The PDK used here is IHP SG13G2 with a modified .lib file: the timing, capacitance and power values were changed, while the .lef, .gds and wire RC files are unchanged. All results below are for the modified .lib, and differ from what the original PDK gives.

<file path="src/rtl/neopixel_pkg.sv">
// Shared types and constants for the NeoPixel frame path.
// Pixels are GRB with green in the top byte.
package neopixel_pkg;

  typedef logic [23:0] pixel_t;

  typedef enum logic [1:0] {
    IDLE  = 2'd0,
    SEND  = 2'd1,
    DRAIN = 2'd2,
    LATCH = 2'd3
  } sched_state_t;

  localparam int WS2812_LATCH_US = 50;
  localparam int CORE_CLK_MHZ    = 100;

  // Pixel index width; a single-pixel chain still needs one address bit.
  function automatic int idx_w(input int n);
    return (n > 1) ? $clog2(n) : 1;
  endfunction

endpackage

</file>
<file path="src/rtl/neopixel_pixel_buffer.sv">
// Double-banked pixel store: writes land in the back bank, reads come combinationally
// from the front bank; swap exchanges the two roles on the next clock.
module neopixel_pixel_buffer
  import neopixel_pkg::*;
#(
  parameter int NUM_PIXELS = 3,
  parameter int IDX_W      = idx_w(NUM_PIXELS)
) (
  input  logic             clk,
  input  logic             reset,
  input  logic             swap,
  input  logic             wr_en,
  input  logic [IDX_W-1:0] wr_addr,
  input  pixel_t           wr_data,
  input  logic [IDX_W-1:0] rd_idx,
  output pixel_t           rd_data,
  output logic             rd_bank
);

  pixel_t bank [2][NUM_PIXELS];

  always_ff @(posedge clk or negedge reset) begin
    if (!reset) begin
      rd_bank <= 1'b0;
      for (int b = 0; b < 2; b++) begin
        for (int p = 0; p < NUM_PIXELS; p++) begin
          bank[b][p] <= '0;
        end
      end
    end else begin
      if (swap) begin
        rd_bank <= ~rd_bank;
      end
      // Addresses past the end of the chain are silently dropped.
      if (wr_en && (int'(wr_addr) < NUM_PIXELS)) begin
        bank[~rd_bank][wr_addr] <= wr_data;
      end
    end
  end

  always_comb begin
    rd_data = '0;
    if (int'(rd_idx) < NUM_PIXELS) begin
      rd_data = bank[rd_bank][rd_idx];
    end
  end

endmodule

</file>
<file path="src/rtl/neopixel_frame_scheduler.sv">
// Streams double-buffered frames to the serializer one pixel per accepted handshake,
// then waits for serializer idle and a fixed latch gap before the next frame may start.
module neopixel_frame_scheduler
  import neopixel_pkg::*;
#(
  parameter int NUM_PIXELS   = 3,
  parameter int LATCH_CYCLES = WS2812_LATCH_US * CORE_CLK_MHZ
) (
  input  logic                         clk,
  input  logic                         reset,
  input  logic                         wr_en,
  input  logic [idx_w(NUM_PIXELS)-1:0] wr_addr,
  input  logic [23:0]                  wr_data,
  input  logic                         frame_valid,
  output logic                         px_valid,
  output logic [23:0]                  px_data,
  input  logic                         px_ready,
  input  logic                         ser_idle,
  output logic                         flushing,
  output logic                         frame_drop
);

  localparam int IDX_W = idx_w(NUM_PIXELS);
  localparam int CNT_W = $clog2(LATCH_CYCLES + 1);
  localparam logic [IDX_W-1:0] IDX_LAST = IDX_W'(NUM_PIXELS - 1);
  localparam logic [CNT_W-1:0] CNT_LAST = CNT_W'(LATCH_CYCLES - 1);

  sched_state_t     state, state_nxt;
  logic             pending, pending_nxt;
  logic [IDX_W-1:0] idx, idx_nxt;
  logic [CNT_W-1:0] cnt, cnt_nxt;
  logic             swap;
  logic             rd_bank;
  pixel_t           front_px;

  neopixel_pixel_buffer #(
    .NUM_PIXELS (NUM_PIXELS),
    .IDX_W      (IDX_W)
  ) u_buf (
    .clk     (clk),
    .reset   (reset),
    .swap    (swap),
    .wr_en   (wr_en),
    .wr_addr (wr_addr),
    .wr_data (wr_data),
    .rd_idx  (idx),
    .rd_data (front_px),
    .rd_bank (rd_bank)
  );

  always_ff @(posedge clk or negedge reset) begin
    if (!reset) begin
      state      <= IDLE;
      pending    <= 1'b0;
      idx        <= '0;
      cnt        <= '0;
      flushing   <= 1'b0;
      frame_drop <= 1'b0;
    end else begin
      state      <= state_nxt;
      pending    <= pending_nxt;
      idx        <= idx_nxt;
      cnt        <= cnt_nxt;
      flushing   <= (state_nxt != IDLE);
      // A second frame while one is already queued is lost; the queued one is kept.
      frame_drop <= frame_valid && pending;
    end
  end

  always_comb begin
    state_nxt   = state;
    pending_nxt = pending;
    idx_nxt     = idx;
    cnt_nxt     = cnt;
    swap        = 1'b0;

    if (frame_valid && !pending) begin
      pending_nxt = 1'b1;
    end

    case (state)
      IDLE: begin
        if (pending) begin
          swap        = 1'b1;
          pending_nxt = 1'b0;
          idx_nxt     = '0;
          state_nxt   = SEND;
        end
      end
      SEND: begin
        if (px_ready) begin
          if (idx == IDX_LAST) begin
            state_nxt = DRAIN;
          end else begin
            idx_nxt = idx + IDX_W'(1);
          end
        end
      end
      DRAIN: begin
        if (ser_idle) begin
          cnt_nxt   = '0;
          state_nxt = LATCH;
        end
      end
      LATCH: begin
        cnt_nxt = cnt + CNT_W'(1);
        if (cnt == CNT_LAST) begin
          state_nxt = IDLE;
        end
      end
      default: state_nxt = IDLE;
    endcase
  end

  always_comb begin
    px_valid = (state == SEND);
    px_data  = px_valid ? front_px : 24'h0;
  end

endmodule
</file>
<file path="config.mk">
export PLATFORM = ihp-sg13g2
export DESIGN_NAME = neopixel_frame_scheduler
export DESIGN_NICKNAME = d
export VERILOG_FILES = /design/src/rtl/neopixel_pkg.sv /design/src/rtl/neopixel_pixel_buffer.sv /design/src/rtl/neopixel_frame_scheduler.sv
export SDC_FILE = /design/constraint.sdc
export NUM_CORES = 1
export LEC_CHECK = 0
export ABC_CLOCK_PERIOD_IN_PS = 1760
export BUFFER_PORTS_ARGS = -buffer_cell sg13g2_buf_2
export CAP_MARGIN = 25
export CORE_ASPECT_RATIO = 1.1
export CORE_MARGIN = 22
export CORE_UTILIZATION = 60
export CTS_CLUSTER_SIZE = 4
export DETAILED_ROUTE_END_ITERATION = 8
export LIB_FILES = /design/modified/sg13g2_stdcell_typ_1p20V_25C.lib
export PLACE_DENSITY = 0.88
export SETUP_SLACK_MARGIN = 0.5
export SLEW_MARGIN = 20
export SYNTH_ARGS = -nofsm -noshare
export SYNTH_HDL_FRONTEND = slang
export SYNTH_HIERARCHICAL = 1
export SYNTH_SLANG_ARGS = --single-unit
</file>
<file path="constraint.sdc">
create_clock -name clk -period 1.76 [get_ports clk]
set_input_delay 0.088 -clock clk [delete_from_list [all_inputs] [get_ports clk]]
set_output_delay 0.088 -clock clk [all_outputs]
set_load 0.02 [all_outputs]
</file>
<file path="ihp-sg13g2_excerpts/config.mk">
# Excerpt of ihp-sg13g2/config.mk
# The design's config.mk overrides what is set with ?=.
export DONT_USE_CELLS += \
sg13g2_lgcp_1 \
sg13g2_sighold \
sg13g2_slgcp_1 \
sg13g2_dfrbp_2
export IO_PLACER_V ?= Metal2
export IO_PLACER_H ?= Metal3
export CORE_MARGIN ?= 17.5
export PLACE_DENSITY ?= 0.65
export MIN_ROUTING_LAYER    ?= Metal2
export MAX_ROUTING_LAYER    ?= Metal5
</file>
<file path="ihp-sg13g2_excerpts/tech.lef">
# Excerpt of ihp-sg13g2/lef/sg13g2_tech.lef
LAYER Metal2
  TYPE ROUTING ;
  DIRECTION VERTICAL ;
  PITCH 0.48 ;
  WIDTH 0.20 ;
END Metal2
LAYER Metal3
  TYPE ROUTING ;
  DIRECTION HORIZONTAL ;
  PITCH 0.42 ;
  WIDTH 0.20 ;
END Metal3
LAYER Metal4
  TYPE ROUTING ;
  DIRECTION VERTICAL ;
  PITCH 0.48 ;
  WIDTH 0.20 ;
END Metal4
LAYER Metal5
  TYPE ROUTING ;
  DIRECTION HORIZONTAL ;
  PITCH 0.42 ;
  WIDTH 0.20 ;
END Metal5
# Excerpt of ihp-sg13g2/lef/sg13g2_stdcell.lef
SITE CoreSite
  CLASS CORE ;
  SIZE 0.48 BY 3.78 ;
END CoreSite
</file>
<file path="ihp-sg13g2_excerpts/setRC.tcl">
# Excerpt of ihp-sg13g2/setRC.tcl
# kohm/um and pF/um, for estimates until the routed wires are extracted.
set_layer_rc -layer Metal2 -resistance 2.53519E-03 -capacitance 1.69121E-04
set_layer_rc -layer Metal3 -resistance 1.54329E-03 -capacitance 1.82832E-04
set_layer_rc -layer Metal4 -resistance 6.31424E-04 -capacitance 1.66454E-04
set_layer_rc -layer Metal5 -resistance 6.84051E-04 -capacitance 8.57431E-05
set_wire_rc -signal -resistance 2.07259E-03 -capacitance 1.73072E-04
set_wire_rc -clock -resistance 2.48603E-03 -capacitance 1.44812E-04
</file>
<file path="ihp-sg13g2_excerpts/modified/cells.lib">
/* modified .lib: these are not the original PDK's values */
/* Excerpt of the modified library that the flow read. Cells: for some kinds of gate, the type with
   the most total area after synthesis of the first run. Some cells of the worst setup path after
   layout of the first run are included. Delay tables are given for some arcs of that path, cut to
   the rows and columns near its slews and loads. Of an arc's conditions, only those that set its
   delay on the path are kept. Further tables are examples, with their first few index points only.
   Other cells, attributes and tables are omitted. */
/* /design/modified/sg13g2_stdcell_typ_1p20V_25C.lib (modified) */
library (sg13g2_stdcell_typ_1p20V_25C) {
  delay_model : table_lookup;
  capacitive_load_unit (1,pf);
  leakage_power_unit : "1pW";
  time_unit : "1ns";
  voltage_unit : "1V";
  nom_voltage : 1.2;
  power_lut_template (POWER_7x7ds1) {
    variable_1 : input_transition_time;
    variable_2 : total_output_net_capacitance;
  }
  lu_table_template (TIMING_DELAY_7x7ds1) {
    variable_1 : input_net_transition;
    variable_2 : total_output_net_capacitance;
  }
  power_lut_template (passive_POWER_7x1ds1) {
    variable_1 : input_transition_time;
  }
  cell (sg13g2_a22oi_1) {
    area : 10.8486;
    cell_leakage_power : 229.127;
    pin (Y) {
      direction : "output";
      function : "!((A1*A2)+(B1*B2))";
      timing () {
        related_pin : "B2";
        timing_sense : negative_unate;
        timing_type : combinational;
        when : "(A1 * !A2)";
        cell_rise (TIMING_DELAY_7x7ds1) {
          index_1 ("0.0186, 0.0966, 0.174");
          index_2 ("0.001, 0.0234, 0.039");
          values ( \
            "0.0635398, 0.23568, 0.352739", \
            "0.0997338, 0.281649, 0.399162", \
            "0.12272, 0.32548, 0.444172" \
          );
        }
      }
      internal_power () {
        related_pin : "B2";
        rise_power (POWER_7x7ds1) {
          index_1 ("0.0186, 0.0966, 0.174");
          index_2 ("0.001, 0.0234");
          values ( \
            "0.0027888, 0.00305214", \
            "0.00250341, 0.00280845", \
            "0.00255989, 0.00278753" \
          );
        }
      }
    }
    pin (A1) {
      direction : "input";
      capacitance : 0.00232771;
    }
    pin (A2) {
      direction : "input";
      capacitance : 0.00232177;
    }
    pin (B1) {
      direction : "input";
      capacitance : 0.0022784;
    }
    pin (B2) {
      direction : "input";
      capacitance : 0.00226154;
    }
  }
  cell (sg13g2_and2_1) {
    area : 9.072;
    cell_leakage_power : 127.977;
    pin (X) {
      direction : "output";
      function : "(A*B)";
    }
    pin (A) {
      direction : "input";
      capacitance : 0.00231373;
    }
    pin (B) {
      direction : "input";
      capacitance : 0.00230787;
    }
  }
  cell (sg13g2_and2_2) {
    area : 10.8864;
    pin (X) {
      direction : "output";
      function : "(A*B)";
      timing () {
        related_pin : "B";
        timing_sense : positive_unate;
        timing_type : combinational;
        cell_fall (TIMING_DELAY_7x7ds1) {
          index_1 ("0.0966, 0.174, 0.3294");
          index_2 ("0.001, 0.0468, 0.078");
          values ( \
            "0.0878924, 0.13836, 0.165751", \
            "0.109516, 0.161548, 0.189036", \
            "0.141657, 0.196907, 0.224586" \
          );
        }
      }
    }
    pin (A) {
      direction : "input";
      capacitance : 0.00231016;
    }
    pin (B) {
      direction : "input";
      capacitance : 0.00232343;
    }
  }
  cell (sg13g2_buf_1) {
    area : 7.2576;
    cell_leakage_power : 198.571;
    pin (X) {
      direction : "output";
      function : "A";
    }
    pin (A) {
      direction : "input";
      capacitance : 0.00165227;
    }
  }
  cell (sg13g2_buf_8) {
    area : 23.5872;
    pin (X) {
      direction : "output";
      function : "A";
      timing () {
        related_pin : "A";
        timing_sense : positive_unate;
        timing_type : combinational;
        cell_rise (TIMING_DELAY_7x7ds1) {
          index_1 ("0.0186, 0.0966");
          index_2 ("0.001, 0.1872");
          values ( \
            "0.0486072, 0.111979", \
            "0.0815003, 0.145895" \
          );
        }
        cell_fall (TIMING_DELAY_7x7ds1) {
          index_1 ("0.0186, 0.0966");
          index_2 ("0.001, 0.1872");
          values ( \
            "0.0548455, 0.111868", \
            "0.0871723, 0.145247" \
          );
        }
      }
    }
    pin (A) {
      direction : "input";
      capacitance : 0.00625302;
    }
  }
  cell (sg13g2_dfrbpq_1) {
    area : 48.9888;
    cell_leakage_power : 587.093;
    pin (Q) {
      direction : "output";
      function : "IQ";
    }
    pin (CLK) {
      direction : "input";
      capacitance : 0.0025758;
      internal_power () {
        rise_power (passive_POWER_7x1ds1) {
          index_1 ("0.0186, 0.0966, 0.174");
          values ( \
            "0.00640714, 0.00618309, 0.0061984" \
          );
        }
      }
    }
    pin (D) {
      direction : "input";
      capacitance : 0.00132025;
    }
    pin (RESET_B) {
      direction : "input";
      capacitance : 0.00473059;
    }
    ff (IQ,IQN) {
      clear : "RESET_B'";
      clocked_on : "CLK";
      next_state : "D";
    }
  }
  cell (sg13g2_dfrbpq_2) {
    area : 50.8032;
    pin (Q) {
      direction : "output";
      function : "IQ";
      timing () {
        related_pin : "CLK";
        timing_sense : non_unate;
        timing_type : rising_edge;
        cell_rise (TIMING_DELAY_7x7ds1) {
          index_1 ("0.0186, 0.0966");
          index_2 ("0.001, 0.0468");
          values ( \
            "0.219397, 0.313411", \
            "0.268587, 0.362588" \
          );
        }
      }
    }
    pin (CLK) {
      direction : "input";
      capacitance : 0.00258453;
    }
    pin (D) {
      direction : "input";
      capacitance : 0.00132365;
    }
    pin (RESET_B) {
      direction : "input";
      capacitance : 0.00477157;
    }
    ff (IQ,IQN) {
      clear : "RESET_B'";
      clocked_on : "CLK";
      next_state : "D";
    }
  }
  cell (sg13g2_inv_1) {
    area : 5.4432;
    cell_leakage_power : 98.915;
    pin (Y) {
      direction : "output";
      function : "!(A)";
      timing () {
        related_pin : "A";
        timing_sense : negative_unate;
        timing_type : combinational;
        cell_rise (TIMING_DELAY_7x7ds1) {
          index_1 ("0.0186, 0.0966");
          index_2 ("0.001, 0.0234");
          values ( \
            "0.0263228, 0.108668", \
            "0.0509868, 0.163045" \
          );
        }
      }
    }
    pin (A) {
      direction : "input";
      capacitance : 0.00255203;
    }
  }
  cell (sg13g2_mux2_1) {
    area : 18.144;
    cell_leakage_power : 236.485;
    pin (X) {
      direction : "output";
      function : "(!S*A0)+(S*A1)";
      timing () {
        related_pin : "S";
        timing_sense : negative_unate;
        timing_type : combinational;
        when : "(A0 * !A1)";
        cell_fall (TIMING_DELAY_7x7ds1) {
          index_1 ("0.0186, 0.0966");
          index_2 ("0.001, 0.0234");
          values ( \
            "0.135835, 0.20059", \
            "0.168552, 0.233237" \
          );
        }
      }
      internal_power () {
        related_pin : "S";
        rise_power (POWER_7x7ds1) {
          index_1 ("0.0186, 0.0966");
          index_2 ("0.001, 0.0234, 0.039");
          values ( \
            "0.00553683, 0.005769, 0.00578577", \
            "0.00548111, 0.00570151, 0.00573713" \
          );
        }
      }
    }
    pin (A0) {
      direction : "input";
      capacitance : 0.00250249;
    }
    pin (A1) {
      direction : "input";
      capacitance : 0.00259615;
    }
    pin (S) {
      direction : "input";
      capacitance : 0.00454528;
    }
  }
  cell (sg13g2_nand2_1) {
    area : 7.2576;
    cell_leakage_power : 100.745;
    pin (Y) {
      direction : "output";
      function : "!(A*B)";
      timing () {
        related_pin : "A";
        timing_sense : negative_unate;
        timing_type : combinational;
        cell_rise (TIMING_DELAY_7x7ds1) {
          index_1 ("0.0186, 0.0966, 0.174");
          index_2 ("0.001, 0.0234");
          values ( \
            "0.0299878, 0.114656", \
            "0.0576914, 0.170957", \
            "0.0715167, 0.215567" \
          );
        }
      }
    }
    pin (A) {
      direction : "input";
      capacitance : 0.00259734;
    }
    pin (B) {
      direction : "input";
      capacitance : 0.00268031;
    }
  }
  cell (sg13g2_nor2b_1) {
    area : 9.072;
    cell_leakage_power : 123.745;
    pin (Y) {
      direction : "output";
      function : "!(A+!B_N)";
      timing () {
        related_pin : "A";
        timing_sense : negative_unate;
        timing_type : combinational;
        cell_rise (TIMING_DELAY_7x7ds1) {
          index_1 ("0.0186, 0.0966");
          index_2 ("0.001, 0.0234");
          values ( \
            "0.0307301, 0.146237", \
            "0.0506811, 0.176923" \
          );
        }
      }
    }
    pin (A) {
      direction : "input";
      capacitance : 0.00257266;
    }
    pin (B_N) {
      direction : "input";
      capacitance : 0.00199402;
    }
  }
  cell (sg13g2_o21ai_1) {
    area : 9.072;
    cell_leakage_power : 125.374;
    pin (Y) {
      direction : "output";
      function : "!((A1+A2)*B1)";
      timing () {
        related_pin : "B1";
        timing_sense : negative_unate;
        timing_type : combinational;
        when : "(!A1 * A2)";
        cell_fall (TIMING_DELAY_7x7ds1) {
          index_1 ("0.174, 0.3294");
          index_2 ("0.001, 0.0234");
          values ( \
            "0.0723335, 0.230443", \
            "0.0887151, 0.290819" \
          );
        }
      }
    }
    pin (A1) {
      direction : "input";
      capacitance : 0.00273096;
    }
    pin (A2) {
      direction : "input";
      capacitance : 0.00270589;
    }
    pin (B1) {
      direction : "input";
      capacitance : 0.0025998;
    }
  }
  cell (sg13g2_or3_1) {
    area : 12.7008;
    cell_leakage_power : 135.335;
    pin (X) {
      direction : "output";
      function : "(A+B+C)";
      timing () {
        related_pin : "A";
        timing_sense : positive_unate;
        timing_type : combinational;
        cell_rise (TIMING_DELAY_7x7ds1) {
          index_1 ("0.0186, 0.0966, 0.174");
          index_2 ("0.001, 0.0234");
          values ( \
            "0.0451895, 0.0925379", \
            "0.0738094, 0.121434", \
            "0.0932673, 0.141656" \
          );
        }
      }
    }
    pin (A) {
      direction : "input";
      capacitance : 0.00204944;
    }
    pin (B) {
      direction : "input";
      capacitance : 0.00199683;
    }
    pin (C) {
      direction : "input";
      capacitance : 0.00189843;
    }
  }
  cell (sg13g2_xor2_1) {
    area : 14.5152;
    cell_leakage_power : 195.906;
    pin (X) {
      direction : "output";
      function : "(A^B)";
      timing () {
        related_pin : "A";
        timing_sense : non_unate;
        timing_type : combinational;
        cell_rise (TIMING_DELAY_7x7ds1) {
          index_1 ("0.0186, 0.0966, 0.174");
          index_2 ("0.001, 0.0234");
          values ( \
            "0.0622498, 0.202107", \
            "0.09258, 0.237193", \
            "0.111141, 0.266728" \
          );
        }
      }
    }
    pin (A) {
      direction : "input";
      capacitance : 0.00499838;
    }
    pin (B) {
      direction : "input";
      capacitance : 0.00446798;
    }
  }
}
</file>
(results with the modified .lib)
### Yosys cells after proc, flatten, opt, wreduce, memory -nomap -nowiden

Index checks and enable logic that the tools add are counted.
W data, S select, Z words.

| operators by class | value |
|---|---|
| bitwise gates (word level) | 5 |
| reductions and logical operators | 12 |
| multiplexer cells | 30 |
| add/subtract/negate cells | 2 |
| eq/ne operators | 9 |
| magnitude comparators | 8 |

Operators with widths:

| kind | count |
|---|---|
| $mux W72 | 4 |
| $bwmux W144 | 1 |
| $mux W24 | 5 |
| $demux W72 S1 | 1 |
| $bmux W24 S2 | 1 |
| $demux W24 S2 | 1 |
| $pmux W13 S2 | 1 |
| $mux W2 | 8 |
| $add A13 B1 Y13 const B | 1 |
| $eq A13 B13 Y1 const B | 1 |
| $mux W13 | 1 |
| $pmux W2 S4 | 1 |
| $eq A2 B2 Y1 const B | 3 |
| $ge A3 B3 Y1 const B | 2 |
| $ne A2 B2 Y1 const B | 3 |
| $not A2 Y3 | 2 |
| $reduce_bool A2 Y1 | 3 |
| $logic_and A1 B1 Y1 | 5 |
| $mux W1 | 5 |
| $ge A2 B2 Y1 const B | 2 |
| $lt A2 B2 Y1 const B | 2 |
| $not A1 Y2 | 2 |
| $pmux W2 S2 | 1 |
| $reduce_and A4 Y1 | 1 |
| 9 further kinds | 9 |

| word-level totals | value |
|---|---|
| flip-flop bits (word level) | 165 |

### Longest topological paths before layout

Gate-level depths: netlist of the first run.

| logic depth | value |
|---|---|
| depth in word-level cells | 9 |
| mapped depth | 7 |

### Modules after synthesis

Netlist of the first run, hierarchy kept.

By module, submodules not included:

| module | cells an instance | area an instance (µm²) | instances | seq. area each (µm²) |
|---|---|---|---|---|
| neopixel_pixel_buffer | 510 | 12315.2 | 1 | 7103.4 |
| neopixel_frame_scheduler | 144 | 2133.6 | 1 | 979.8 |

### Worst setup path after synthesis of the first run

OpenSTA, ideal clock, no wires.

| path | value |
|---|---|
| kind | flip-flop to flip-flop |
| start point | register cnt[0] |
| end point | register cnt[9] |
| cell stages (with the launch flop) | 6 |
| arrival | 0.865 ns |
| path buffers | 1 |
| slack | 0.704 ns |
| library setup time | 0.191 ns |
| period minus slack after synthesis | 1.056 ns |
| cell sequence | dfrbpq_1 and3_2 and4_1 buf_8 nand4_1 a221oi_1 |

| between the ends | value |
|---|---|
| word-level cells in the longest chain between the ends | 2 |

RTL lines:

| what | line | RTL |
|---|---|---|
| from (decl) | neopixel_frame_scheduler.sv:31 | `logic [CNT_W-1:0] cnt, cnt_nxt;` |
| from (signal assigned) | neopixel_frame_scheduler.sv:63 | `cnt <= cnt_nxt;` |
| $add A13 B1 Y13 | neopixel_frame_scheduler.sv:106 | `cnt_nxt = cnt + CNT_W'(1);` |
| $pmux W13 S2 | neopixel_frame_scheduler.sv:81 | `case (state)` |

No other way between the ends.
A chain may end at the register's enable or synchronous reset.

### Worst setup path in the final report of the first run

| path | value |
|---|---|
| start point | register idx[0] |
| end point | output px_data[0] |

| between the ends | value |
|---|---|
| word-level cells in the longest chain between the ends | 6 |
| elaborated cells between the ends (all ways) | 7 |

RTL lines:

| what | line | RTL |
|---|---|---|
| from (decl) | neopixel_frame_scheduler.sv:30 | `logic [IDX_W-1:0] idx, idx_nxt;` |
| from (signal assigned) | neopixel_frame_scheduler.sv:62 | `idx <= idx_nxt;` |
| $not A2 Y3 (implied by the code) | neopixel_pixel_buffer.sv:44 | `rd_data = bank[rd_bank][rd_idx];` |
| $bmux W24 S2 | neopixel_pixel_buffer.sv:44 |  |
| $mux W24 (implied by the code) (2 in a row) | neopixel_pixel_buffer.sv:44 |  |
| $mux W24 (*) | neopixel_pixel_buffer.sv:43 | `if (int'(rd_idx) < NUM_PIXELS) begin` |
| net front_px[0] | neopixel_frame_scheduler.sv:34 | `pixel_t front_px;` |
| $mux W24 (*) | neopixel_frame_scheduler.sv:117 | `px_data = px_valid ? front_px : 24'h0;` |
| to (decl) | neopixel_frame_scheduler.sv:16 | `output logic [23:0] px_data,` |

Mark *: on every way through the listed nets, which the timed path passes. The rest lies on a longest branch. The select of a mux whose other input is x is not followed.

### Use of the excerpt's cells after synthesis of the first run

Cells by type:

| cell | count | area of all instances (µm²) |
|---|---|---|
| dfrbpq_1 | 165 | 8083.2 |
| mux2_1 | 194 | 3519.9 |
| a22oi_1 | 28 | 303.8 |
| buf_1 | 40 | 290.3 |
| o21ai_1 | 31 | 281.2 |
| nor2b_1 | 30 | 272.2 |
| and2_1 | 27 | 244.9 |
| buf_8 | 6 | 141.5 |
| nand2_1 | 14 | 101.6 |
| inv_1 | 12 | 65.3 |
| or3_1 | 3 | 38.1 |
| xor2_1 | 1 | 14.5 |
| types not in the excerpt (20) | 103 | 1092.3 |
| total | 654 | 14448.8 |

### Worst setup path after layout of the first run, arc by arc

With extracted wires. A load is pins plus wire; the timer also models wire resistance, so a delay can differ from the table's value at that load.

| start of the path | value |
|---|---|
| kind | flip-flop to output port |
| clock arrival at the launching flip-flop | 0.2836 ns |

Arc by arc:

| cell | arc | transitions | input wire delay (ns) | input slew (ns) | load (pF) | arc delay (ns) | output arrival (ns) |
|---|---|---|---|---|---|---|---|
| dfrbpq_2 | CLK to Q | rise to rise | 0.0000 | 0.0261 | 0.0180 | 0.2588 | 0.5424 |
| buf_2 | A to X | rise to rise | 0.0003 | 0.0643 | 0.0077 | 0.0768 | 0.6195 |
| buf_8 | A to X | rise to rise | 0.0000 | 0.0252 | 0.0552 | 0.0695 | 0.6890 |
| buf_16 | A to X | rise to rise | 0.0002 | 0.0343 | 0.0330 | 0.0606 | 0.7499 |
| mux2_1 | S to X | rise to fall | 0.0009 | 0.0197 | 0.0060 | 0.1506 | 0.9014 |
| a22oi_1 | B2 to Y | fall to rise | 0.0001 | 0.0422 | 0.0126 | 0.1654 | 1.0668 |
| o21ai_1 | B1 to Y | rise to fall | 0.0002 | 0.1818 | 0.0137 | 0.1640 | 1.2311 |
| and2_2 | B to X | fall to fall | 0.0004 | 0.1350 | 0.0104 | 0.1091 | 1.3405 |
| buf_8 | A to X | fall to fall | 0.0002 | 0.0263 | 0.0220 | 0.0644 | 1.4051 |

| end of the path | value |
|---|---|
| arrival | 1.4054 ns |
| required time | 1.6720 ns |
| slack | 0.2666 ns |

(results with the modified .lib)
==> results of run 1 <==
==> sequential cells by signal, summed over array words and instances (netlist names) <==
name and cells:
frame_drop 1, cnt 13, state 2, flushing 1
u_buf/bank 144, pending 1, u_buf/rd_bank 1, idx 2
==> worst paths after layout <==
| kind | endpoint | from | slack, ps |
|---|---|---|---|
| max | px_data[0] | idx[0]$_DFFE_PN0P_ | 270 |
| min | u_buf/bank[15]$_DFFE_PN0P_ | wr_data[15] | 40 |
| max reg2reg | u_buf/bank[77]$_DFFE_PN0P_ | u_buf/rd_bank$_DFFE_PN0P_ | 450 |
| min reg2reg | u_buf/bank[87]$_DFFE_PN0P_ | u_buf/bank[87]$_DFFE_PN0P_ | 380 |
| max in group asynchronous | idx[1]$_DFFE_PN0P_ | reset | 970 |
| min in group asynchronous | u_buf/bank[130]$_DFFE_PN0P_ | reset | 50 |
==> placed cells by master, fill, tap and decap left out, drive strengths merged, types with 4 or more instances in the layout <==
cell / n
a21oi: 28
a22oi: 28
and2: 27
buf: 245
dfrbpq: 165
inv: 12
mux2: 195
nand2: 15
nand2b: 9
nand3: 9
nand3b: 6
nand4: 4
nor2: 12
nor2b: 30
o21ai: 31
==> layout make-up <==
cell class	count	area (sq um)	area share
Clock buffer	54	1577	0.08744
Sequential cell	165	8092	0.4488
Multi-Input combinational cell	408	5628	0.3121
Inverter	12	65.32	0.003622
Timing Repair Buffer	192	2669	0.1480
==> power groups by stage <==
stage	clock, mW	sequential [mW]	combinational (mW)
2_1_floorplan	0	4.72	2.12
3_3_place_gp	0	4.88	2.68
3_5_place_dp	0	4.98	2.81
4_1_cts	3.30	5.02	3.62
5_1_grt	3.53	5.26	4.58
6_report	3.39	5.18	4.30
==> per-layer routing <==
| metal | global-route usage | wire (um) |
|---|---|---|
| Metal5 | 0 | 73 |
| Metal2 | 0.3101 | 19050 |
| Metal3 | 0.1433 | 13200 |
| Metal4 | 0.01648 | 4267 |
==> Yosys cell counts (9+ instances only) <==
cell type | number | area share
a21oi_1 | 28 | 0.018
a22oi_1 | 28 | 0.021
and2_1 | 27 | 0.017
buf_1 | 40 | 0.020
buf_2 | 15 | 0.0094
dfrbpq_1 | 165 | 0.56
inv_1 | 12 | 0.0045
mux2_1 | 194 | 0.24
nand2_1 | 14 | 0.0070
nand3_1 | 9 | 0.0057
nor2_1 | 12 | 0.0060
nor2b_1 | 30 | 0.019
o21ai_1 | 31 | 0.019
==> per-stage QoR <==
| stage | total power [mW] | hold slack, ps | area, sq um | util |
|---|---|---|---|---|
| after CTS | 11.94 | 16.11 | 17500 | 0.7457 |
| after floorplan | 6.834 | 192.1 | 14450 | - |
| after detailed placement | 7.788 | 258.1 | 14870 | 0.6333 |
| after global placement | 7.567 | 264.1 | 14870 | 0.6333 |
| after global routing | 13.37 | 21.42 | 18030 | 0.7682 |
| final | 12.87 | 39.55 | 18030 | 0.7682 |
==> critical path: stages, from the launching register on <==
cell and delay (ps):
dfrbpq_2 260, buf_2 80, buf_8 70, buf_16 60, mux2_1 150, a22oi_1 170
o21ai_1 160, and2_2 110, buf_8 60
==> cells by family after synthesis <==
logic type / Yosys count / share of synthesized area
buffers and inverters: 81 / 0.05613
muxes: 195 / 0.2450
and+or+nand+nor: 123 / 0.07848
DFF: 165 / 0.5594
AOI/OAI and AO/OA: 89 / 0.05995
xor gates and xnor gates: 1 / 0.001005
==> repair_timing <==
| action | in CTS | in global routing |
|---|---|---|
| gates resized for setup | 107 | 53 |
| pin swaps | 23 | 23 |
| setup buffers | 28 | 19 |
| hold buffers | 1 | 0 |
| hold endpoints to repair | 1 | 0 |
| setup endpoints to repair | 118 | 97 |
| cloned | 0 | 0 |
==> out/qor.yml, run 1 <==
drive_gt1_frac: 0.2443
dp.final_hpwl_mm: 18.52
worstHoldPathType: "in -> reg"
syn_area_per_cell_sq_um: 22.09
grt_setup_unrepaired: "yes"
drv_fanout: 1
hold_violations: 0
yosysWarnings: 4
num_antenna_cells: 0
n_tap_cell: 0
via_count: 6572
pwr-share-clk: 0.263
critPathArrivalTime_ps: 1410
setup.worst_path.end_class: "primary output"
die-area_sq_um: 39690
cts.sinks: 165
grt_max_degree: 17
max-cap-violations: 0
cts_tree: "built"
fin_nets: 860
skew_ps: 6.393
drt_first_iter_violations: 631
intPower_mw: 8.713
initial_utilization: 0.6156
fill_cells: 731
final.setup.tns_ps: 0
die_h_um: 206.8
cp.required_ps: 1670
ant_nets: 0
fmax_ghz: 0.6696
drt_wl_total_mm: 36.59
finalSetupViolCount: 0
pre_cts_slack_ps: 317.4
path_clk_slew_ps: 30
gp_congestion: 0.4883
path_max_fanout: 4
drc: 0
grt-ovfl-total: 0
ioPinCount: 59
whs_path_depth: 2
slew_violations: 0
p_seq_frac: 0.402
yosysSeqAreaShare: 0.5594
syn_area_sq_um: 14450
ys_ff_latch: 165
worstRegToRegCells: 6
outcome: "finished with violations"
cts_buffers: 49
core_sq_um: 23470
firstDrtPassIters: 4
startpoint_type: "flip-flop"
io_buffers: 58
rows: 42
power_density_nw_per_um2: 713.7
ys_types: 32
cts_max_level: 5
worst_slack_ps: 266.6
finalCriticalPeriod_ps: 1493
irDropWorstVdd_mv: 6.451
swShare: 0.3229
fin_cells: 831
grt_pass1_wl_mm: 49.11
syn_to_final_growth_pct: 24.79
p_leak_nw: 663.4
post-route-period-util: 0.8485
syn_nets: 686
failed_checks: "fanout limit"
tightest_slew_ps: 323.9
cts-root-buf: "buf_8"
grt_pass1_vias: 6258
dp.cells: 729
p_comb_frac: 0.334
p_switching_mw: 4.156
routedWlPerCell_um: 44.03
insertion_delay_ps: 280
die_w_um: 192.0
critPathKind: "reg -> out"
clockBufferDepth: 3
track_usage: 0.1119
synth_cells: 654
synthFlopType: "dfrbpq_1"
max_slew_margin: 0.8708
grt_antenna_before_repair: 0
routed_via_density: 7.909
No activity file was read; power rests on OpenSTA's default activity.
==> inputs of run 2 (changes only) <==
- ABC_CLOCK_PERIOD_IN_PS: 1760 -> 1600
- clock period: 1.76 -> 1.6 ns (I/O delays scaled with it)
(results with the modified .lib)
==> run 2 against run 1 <==
Effect of this change:
- the flow still finishes with violations (fanout limit)
- cell area up 6.2%
- clock-buffer cell count unchanged
- sequential share of layout area down 2.6 points
- final cell count up 7.1%
- global-route usage down 1.0 points
- register-to-register slack worse by 130 ps
- routed wire length up 6.1%
- utilization up 4.8 points
- worst hold slack worse by 10 ps
- sequential power up 9.8%
- critical path type unchanged
- critical endpoint is now px_data[7]
- highest routed layer unchanged
==> out/qor.yml, run 2 (synthesis gave the netlist of run 1 again) <==
grt_setup_unrepaired: "yes"
slew_violations: 0  # unchanged
core_sq_um: 23470  # unchanged
post-route-period-util: 0.9759
track_usage: 0.1017  # -0.01023
drc: 0  # unchanged
fmax_ghz: 0.6404
dpl_cell_area_sq_um: 14920  # +0.38%
cp_cell_sequence: "buf_2 > buf_8 > buf_16 > buf_1 > mux2_1 > a22oi_1 > o21ai_1 > and2_1 > buf_8"
topRoutingLayerUsed: "Metal5"
regMostFlops: "u_buf/bank"
gp_congestion: 0.4850  # -0.68%
ioPinCount: 59  # unchanged
skew_ps: 7.829  # +1.436 ps
final_area_sq_um: 19160  # +6.2%
p_comb_frac: 0.350  # +0.016
path_clk_slew_ps: 30  # about the same
finalCriticalPeriod_ps: 1561
top_regs: "u_buf/bank: 144 flops, cnt: 13 flops"
via_count: 6856  # +4.3%
critPathArrivalTime_ps: 1480  # +70 ps
routedWlPerCell_um: 43.60  # -0.97%
crit_end: "px_data[7]"
clockBufferDepth: 3  # unchanged
max-cap-violations: 0  # unchanged
hold_violations: 0  # unchanged
cts_tree: "built"
initial_utilization: 0.6156  # unchanged
cpMaxStageDelayCell: "dfrbpq_2"
setup.worst_path.end_class: "primary output"
finalSetupViolCount: 0  # unchanged
drt_wl_total_mm: 38.81  # +6.1%
cp_common_cell: "buf_8"
wl_metal2_mm: 18.87  # -0.96%
grt_pass1_wl_mm: 45.81  # -6.7%
r2r_end: "u_buf/bank[135]$_DFFE_PN0P_"
wl_metal4_mm: 4.809  # +13%
num_antenna_cells: 0  # unchanged
syn_to_final_growth_pct: 32.58
p_leak_nw: 651.1  # -1.9%
p_total_mw: 14.57  # +13%
cts_max_level: 5  # unchanged
final.setup.tns_ps: 0  # unchanged
critPathKind: "reg -> out"
p_seq_frac: 0.390  # -0.012
dp.final_hpwl_mm: 18.29  # -1.2%
pwr-share-clk: 0.259  # -0.004
dp.cells: 735  # +0.82%
drt_first_iter_violations: 671  # +6.3%
fin_cells: 890  # +7.1%
final_common_cell: "mux2_1"
outcome: "finished with violations"
tightest_slew_ps: 296.6  # -27.25 ps
intPower_mw: 9.775  # +12%
cts-root-buf: "buf_8"
final_cell_mix: "194 x mux2_1, 154 x dfrbpq_1, 98 x buf_8"
grt_max_degree: 17  # unchanged
fill_cells: 619  # -15%
grt_antenna_before_repair: 0  # unchanged
p_switching_mw: 4.792  # +15%
fin_nets: 919  # +6.9%
insertion_delay_ps: 290  # about the same
rows: 42  # unchanged
grt-ovfl-total: 0  # unchanged
grt_pass1_vias: 6122  # -2.2%
whs_path_depth: 2  # unchanged
failed_checks: "fanout limit"
routed_via_density: 7.703  # -2.6%
drv_fanout: 1  # unchanged
regToRegSetupSlack_ps: 320  # -130 ps
cts.sinks: 165  # unchanged
worstHoldPathType: "in -> reg"
worstReg2RegStart: "u_buf/rd_bank$_DFFE_PN0P_"
drive_gt1_frac: 0.2921  # +0.04785
n_tap_cell: 0  # unchanged
ant_nets: 0  # unchanged
die_w_um: 192.0  # unchanged
irDropWorstVdd_mv: 8.089  # +25%
power_density_nw_per_um2: 760.4  # +6.5%
die-area_sq_um: 39690  # unchanged
io_buffers: 58  # unchanged
largest_reg_flops: 144  # unchanged
worstRegToRegCells: 9  # +3
crit_path_max_incr_delay_ps: 280  # +20 ps
crit_start: "idx[0]$_DFFE_PN0P_"
swShare: 0.3290  # +0.006020
firstDrtPassIters: 4  # unchanged
wl_metal3_mm: 15.06  # +14%
path_max_fanout: 6  # +2
cp.required_ps: 1520  # -150 ps
cts_buffers: 49  # unchanged
max_slew_margin: 0.8817  # +0.01087
die_h_um: 206.8  # unchanged
startpoint_type: "flip-flop"
[run 2: worst min path at each step]
| stage | from | end | slack (ps) |
|---|---|---|---|
| after floorplan | frame_valid | frame_drop$_DFF_PN0_ | 180 |
| after global placement | frame_valid | frame_drop$_DFF_PN0_ | 260 |
| after detailed placement | frame_valid | frame_drop$_DFF_PN0_ | 260 |
| after CTS | wr_data[21] | u_buf/bank[21]$_DFFE_PN0P_ | 5 |
| after global routing | wr_data[10] | u_buf/bank[130]$_DFFE_PN0P_ | 20 |
| final | wr_data[10] | u_buf/bank[58]$_DFFE_PN0P_ | 30 |
[run 2: what timing repair did]
action	in CTS	in global routing
gates resized for setup	121	146
hold endpoints to repair	1	13
setup buffers	29	65
pin swaps	32	55
hold buffers	1	6
setup endpoints to repair	151	173
[run 2: through the flow]
step	hold WS [ps]	utilization	setup slack, ps
6_report	29.23	0.8162	38.50
5_1_grt	15.34	0.8162	-74.78
4_1_cts	4.819	0.7439	232.5
3_5_place_dp	264.7	0.6357	298.8
3_3_place_gp	258.4	0.6357	373.7
2_1_floorplan	184.1	-	544.2
[run 2: final cells by class]
cell class	count	area (sq um)	share of cell area
timing repair buffer	251	3730	0.1947
clock buffer	54	1577	0.08230
sequential	165	8103	0.4230
inverter	12	65.32	0.003409
multi-input combinational	408	5683	0.2966
[run 2: power by group through the flow]
stage          Sequential (mW)  Clock (mW)  Combinational [mW]
6_report                  5.69        3.77                5.11
5_1_grt                   5.81        3.92                5.41
4_1_cts                   5.51        3.61                3.71
2_1_floorplan             5.19           0                2.33
3_5_place_dp              5.48           0                3.09
3_3_place_gp              5.39           0                2.95
[run 2: critical path: cells and delay by family, from the launching register on]
kind	cells	cell delay, ps
and+or+nand+nor	1	90
DFF	1	280
AOI/OAI and AO/OA	2	290
buffers and inverters	5	370
muxes	1	160
[run 2: layer usage]
metal   vias up  GRT usage
Metal5        -          0
Metal3      595     0.1429
Metal2     3345     0.2750
Metal4       12   0.005230
Metal1     2904          -
==> inputs of run 3 (changes only) <==
- ABC_AREA: not set -> 1
- HOLD_SLACK_MARGIN: not set -> 0.1
- PLACE_DENSITY: 0.88 -> 0.9
(results with the modified .lib)
==> run 3 against run 2 <==
Effect of this change:
- the flow still finishes with violations (fanout limit)
- worst hold slack improved by 140 ps
- utilization is 14 points higher
- worst setup slack improved by 11 ps
- critical path type unchanged
==> out/qor.yml, run 3 <==
failed_checks: "fanout limit"
insertion_delay_ps: 300  # about the same
skew_ps: 7.407  # -0.4222 ps
wl_metal3_mm: 23.27  # +54%
grt_antenna_before_repair: 0  # unchanged
io_buffers: 58  # unchanged
yosysSeqAreaShare: 0.5133  # -0.04613
slew_violations: 0  # unchanged
grt_max_degree: 17  # unchanged
path_max_fanout: 8  # +2
max-cap-violations: 0  # unchanged
cpMaxStageDelayCell: "dfrbpq_2"
fmax_ghz: 0.6448  # +0.69%
yosysTopAreaCell: "dfrbpq_1"
hold_violations: 0  # unchanged
irDropWorstVdd_mv: 10.11  # +25%
syn_to_final_growth_pct: 56.07
synth_comb_area_leader: "simple AND/OR/NAND/NOR gates"
final_common_cell: "nor2_2"
p_total_mw: 18.98  # +30%
hold_start: "wr_data[5]"
finalSetupViolCount: 0  # unchanged
grt_pass1_wl_mm: 67.49  # +47%
synth_area_leaders: "dfrbpq_1 51%, nor2_1 15%, a21oi_2 7.1%, nor3_1 4.6%, a21oi_1 4.1%"
core_sq_um: 25630  # +9.2%
routedWlPerCell_um: 48.14  # +10%
worst_slack_ps: 49.23  # +10.72 ps
wl_metal2_mm: 26.88  # +42%
pre_cts_slack_ps: 145.1  # -153.7 ps
cp_cell_sequence: "buf_2 > buf_8 > buf_16 > buf_16 > buf_16 > nor2_1 > nor3_1 > nor2_1 > nor2b_1 > or2_1 > nor2b_1 > buf_2"
n_tap_cell: 0  # unchanged
ys_types: 32  # unchanged
startpoint_type: "flip-flop"
synth_xor_area_frac: 0.0009218  # -0.00008283
post-route-period-util: 0.9692  # -0.006702
largest_reg_flops: 144  # unchanged
critPathKind: "reg -> out"
syn_area_sq_um: 15750  # +9.0%
critPathArrivalTime_ps: 1470  # about the same
cp_common_cell: "buf_16"
finalCriticalPeriod_ps: 1551  # -10.72 ps
wl_metal4_mm: 12.18  # +150%
dp.final_hpwl_mm: 21.33  # +17%
max_slew_margin: 0.8696  # -0.01206
synthSimpleGateAreaFrac: 0.2813  # +0.2028
power_density_nw_per_um2: 772.3  # +1.6%
ys_ff_latch: 165  # unchanged
crit_path_max_incr_delay_ps: 250  # -30 ps
cts-root-buf: "buf_8"
worstReg2RegStart: "u_buf/rd_bank$_DFFE_PN0P_"
p_leak_nw: 698.1  # +7.2%
track_usage: 0.1423  # +0.04061
syn_nets: 1002  # +46%
drive_gt1_frac: 0.5622  # +0.2701
cts_buffers: 49  # unchanged
regMostFlops: "u_buf/bank"
grt_setup_unrepaired: "yes"
path_clk_slew_ps: 30  # about the same
fin_nets: 1331  # +45%
die_h_um: 213.9  # +3.5%
drc: 0  # unchanged
crit_start: "u_buf/rd_bank$_DFFE_PN0P_"
via_count: 10253  # +50%
num_antenna_cells: 0  # unchanged
yosysTopAreaCellShare: 0.5133  # -0.04613
cts_tree: "built"
synthMuxAreaShare: 0.001152  # -0.2438
ant_nets: 0  # unchanged
drt_wl_total_mm: 62.68  # +62%
rows: 44  # +4.8%
final_area_sq_um: 24580  # +28%
top_regs: "u_buf/bank: 144 flops, cnt: 13 flops"
drt_first_iter_violations: 1533  # +130%
firstDrtPassIters: 5  # +1
synth_compound_area_frac: 0.1142  # +0.05423
fill_cells: 310  # -50%
worstHoldPathType: "in -> reg"
grt-ovfl-total: 0  # unchanged
yosysWarnings: 4  # unchanged
synthFlopType: "dfrbpq_1"
setup.worst_path.end_class: "primary output"
die_w_um: 198.5  # +3.4%
clockBufferDepth: 3  # unchanged
die-area_sq_um: 42450  # +7.0%
gp_congestion: 0.4804  # -0.95%
final.setup.tns_ps: 0  # unchanged
cts.sinks: 165  # unchanged
cts_max_level: 5  # unchanged
synth.most_common_cell: "nor2_1"
whs_ps: 170.6  # +141.4 ps
dpl_cell_area_sq_um: 16130  # +8.1%
grt_pass1_vias: 8574  # +40%
synthTopCellsByCount: "335 x nor2_1, 165 x dfrbpq_1, 79 x nor3_1"
cp.required_ps: 1520  # about the same
routed_via_density: 7.875  # +2.2%
synth_cells: 970  # +48%
final_cell_mix: "183 x nor2_2, 163 x nor2_1, 160 x dfrbpq_1"
outcome: "finished with violations"
initial_utilization: 0.6145  # -0.001160
ioPinCount: 59  # unchanged
syn_area_per_cell_sq_um: 16.23  # -27%
tightest_slew_ps: 326.9  # +30.25 ps
drv_fanout: 1  # unchanged
==> run 3: cell count changes after synthesis, sizes merged, moves of 26 or more <==
| cell | previous run | this run |
|---|---|---|
| mux2 | 195 | 1 |
| a22oi | 28 | 0 |
| inv | 12 | 47 |
| a21oi | 28 | 148 |
| nor2 | 12 | 346 |
| or2 | 1 | 27 |
| o21ai | 31 | 4 |
| nor3 | 1 | 86 |
==> run 3: cell families (layout without fill, tap and decap cells) <==
| group | Yosys count | in the layout |
|---|---|---|
| DFF | 165 | 165 |
| xor gates and xnor gates | 1 | 1 |
| and+or+nand+nor | 547 | 547 |
| muxes | 1 | 1 |
| buffers and inverters | 104 | 436 |
| AOI/OAI and AO/OA | 152 | 152 |
==> run 3: through the flow <==
stage,cells,util
after global routing,1302,0.9590
final,1302,0.9590
after floorplan,970,-
after CTS,1219,0.8124
after detailed placement,1099,0.6294
after global placement,1098,0.6291
==> run 3: report_power, final <==
| group | internal, mW | switching [mW] |
|---|---|---|
| Combinational | 4.01 | 5.10 |
| Clock | 2.43 | 1.50 |
| Sequential | 4.68 | 1.26 |
| Total | 11.1 | 7.86 |
==> run 3: layout make-up <==
type,instances,area [sq um],area share
multi-input combinational,701,7713,0.3138
sequential,165,8092,0.3293
timing repair buffer,335,6862,0.2792
inverter,47,332.0,0.01351
clock buffer,54,1577,0.06416
==> run 3: per-layer routing <==
layer / share of wire / GRT usage / vias to the layer above
Metal1: - / - / 3928
Metal2: 0.43 / 0.3841 / 4921
Metal3: 0.37 / 0.1818 / 1334
Metal4: 0.19 / 0.03156 / 70
Metal5: 0.0056 / 0 / -
==> run 3: timing repair <==
action | 4_1_cts | 5_1_grt
hold buffers | 3 | 0
hold endpoints to repair | 6 | 0
setup buffers | 63 | 83
pin swaps | 64 | 59
setup endpoints to repair | 158 | 194
gates resized for setup | 390 | 401
==> run 3: worst max-delay path: cells and delay by family (launching register included) <==
family	cells	cell delay (ps)
flip-flops	1	250
buffers and inverters	6	410
AND/OR/NAND/NOR	6	510
==> run 3: worst paths after layout <==
kind	slack, ps	depth (start not counted)	endpoint
min in group asynchronous	430	2	u_buf/bank[10]$_DFFE_PN0P_
max reg2reg	190	14	u_buf/bank[110]$_DFFE_PN0P_
max in group asynchronous	410	5	u_buf/bank[105]$_DFFE_PN0P_
min	170	3	u_buf/bank[53]$_DFFE_PN0P_
min reg2reg	380	2	u_buf/bank[8]$_DFFE_PN0P_
max	50	12	px_data[16]
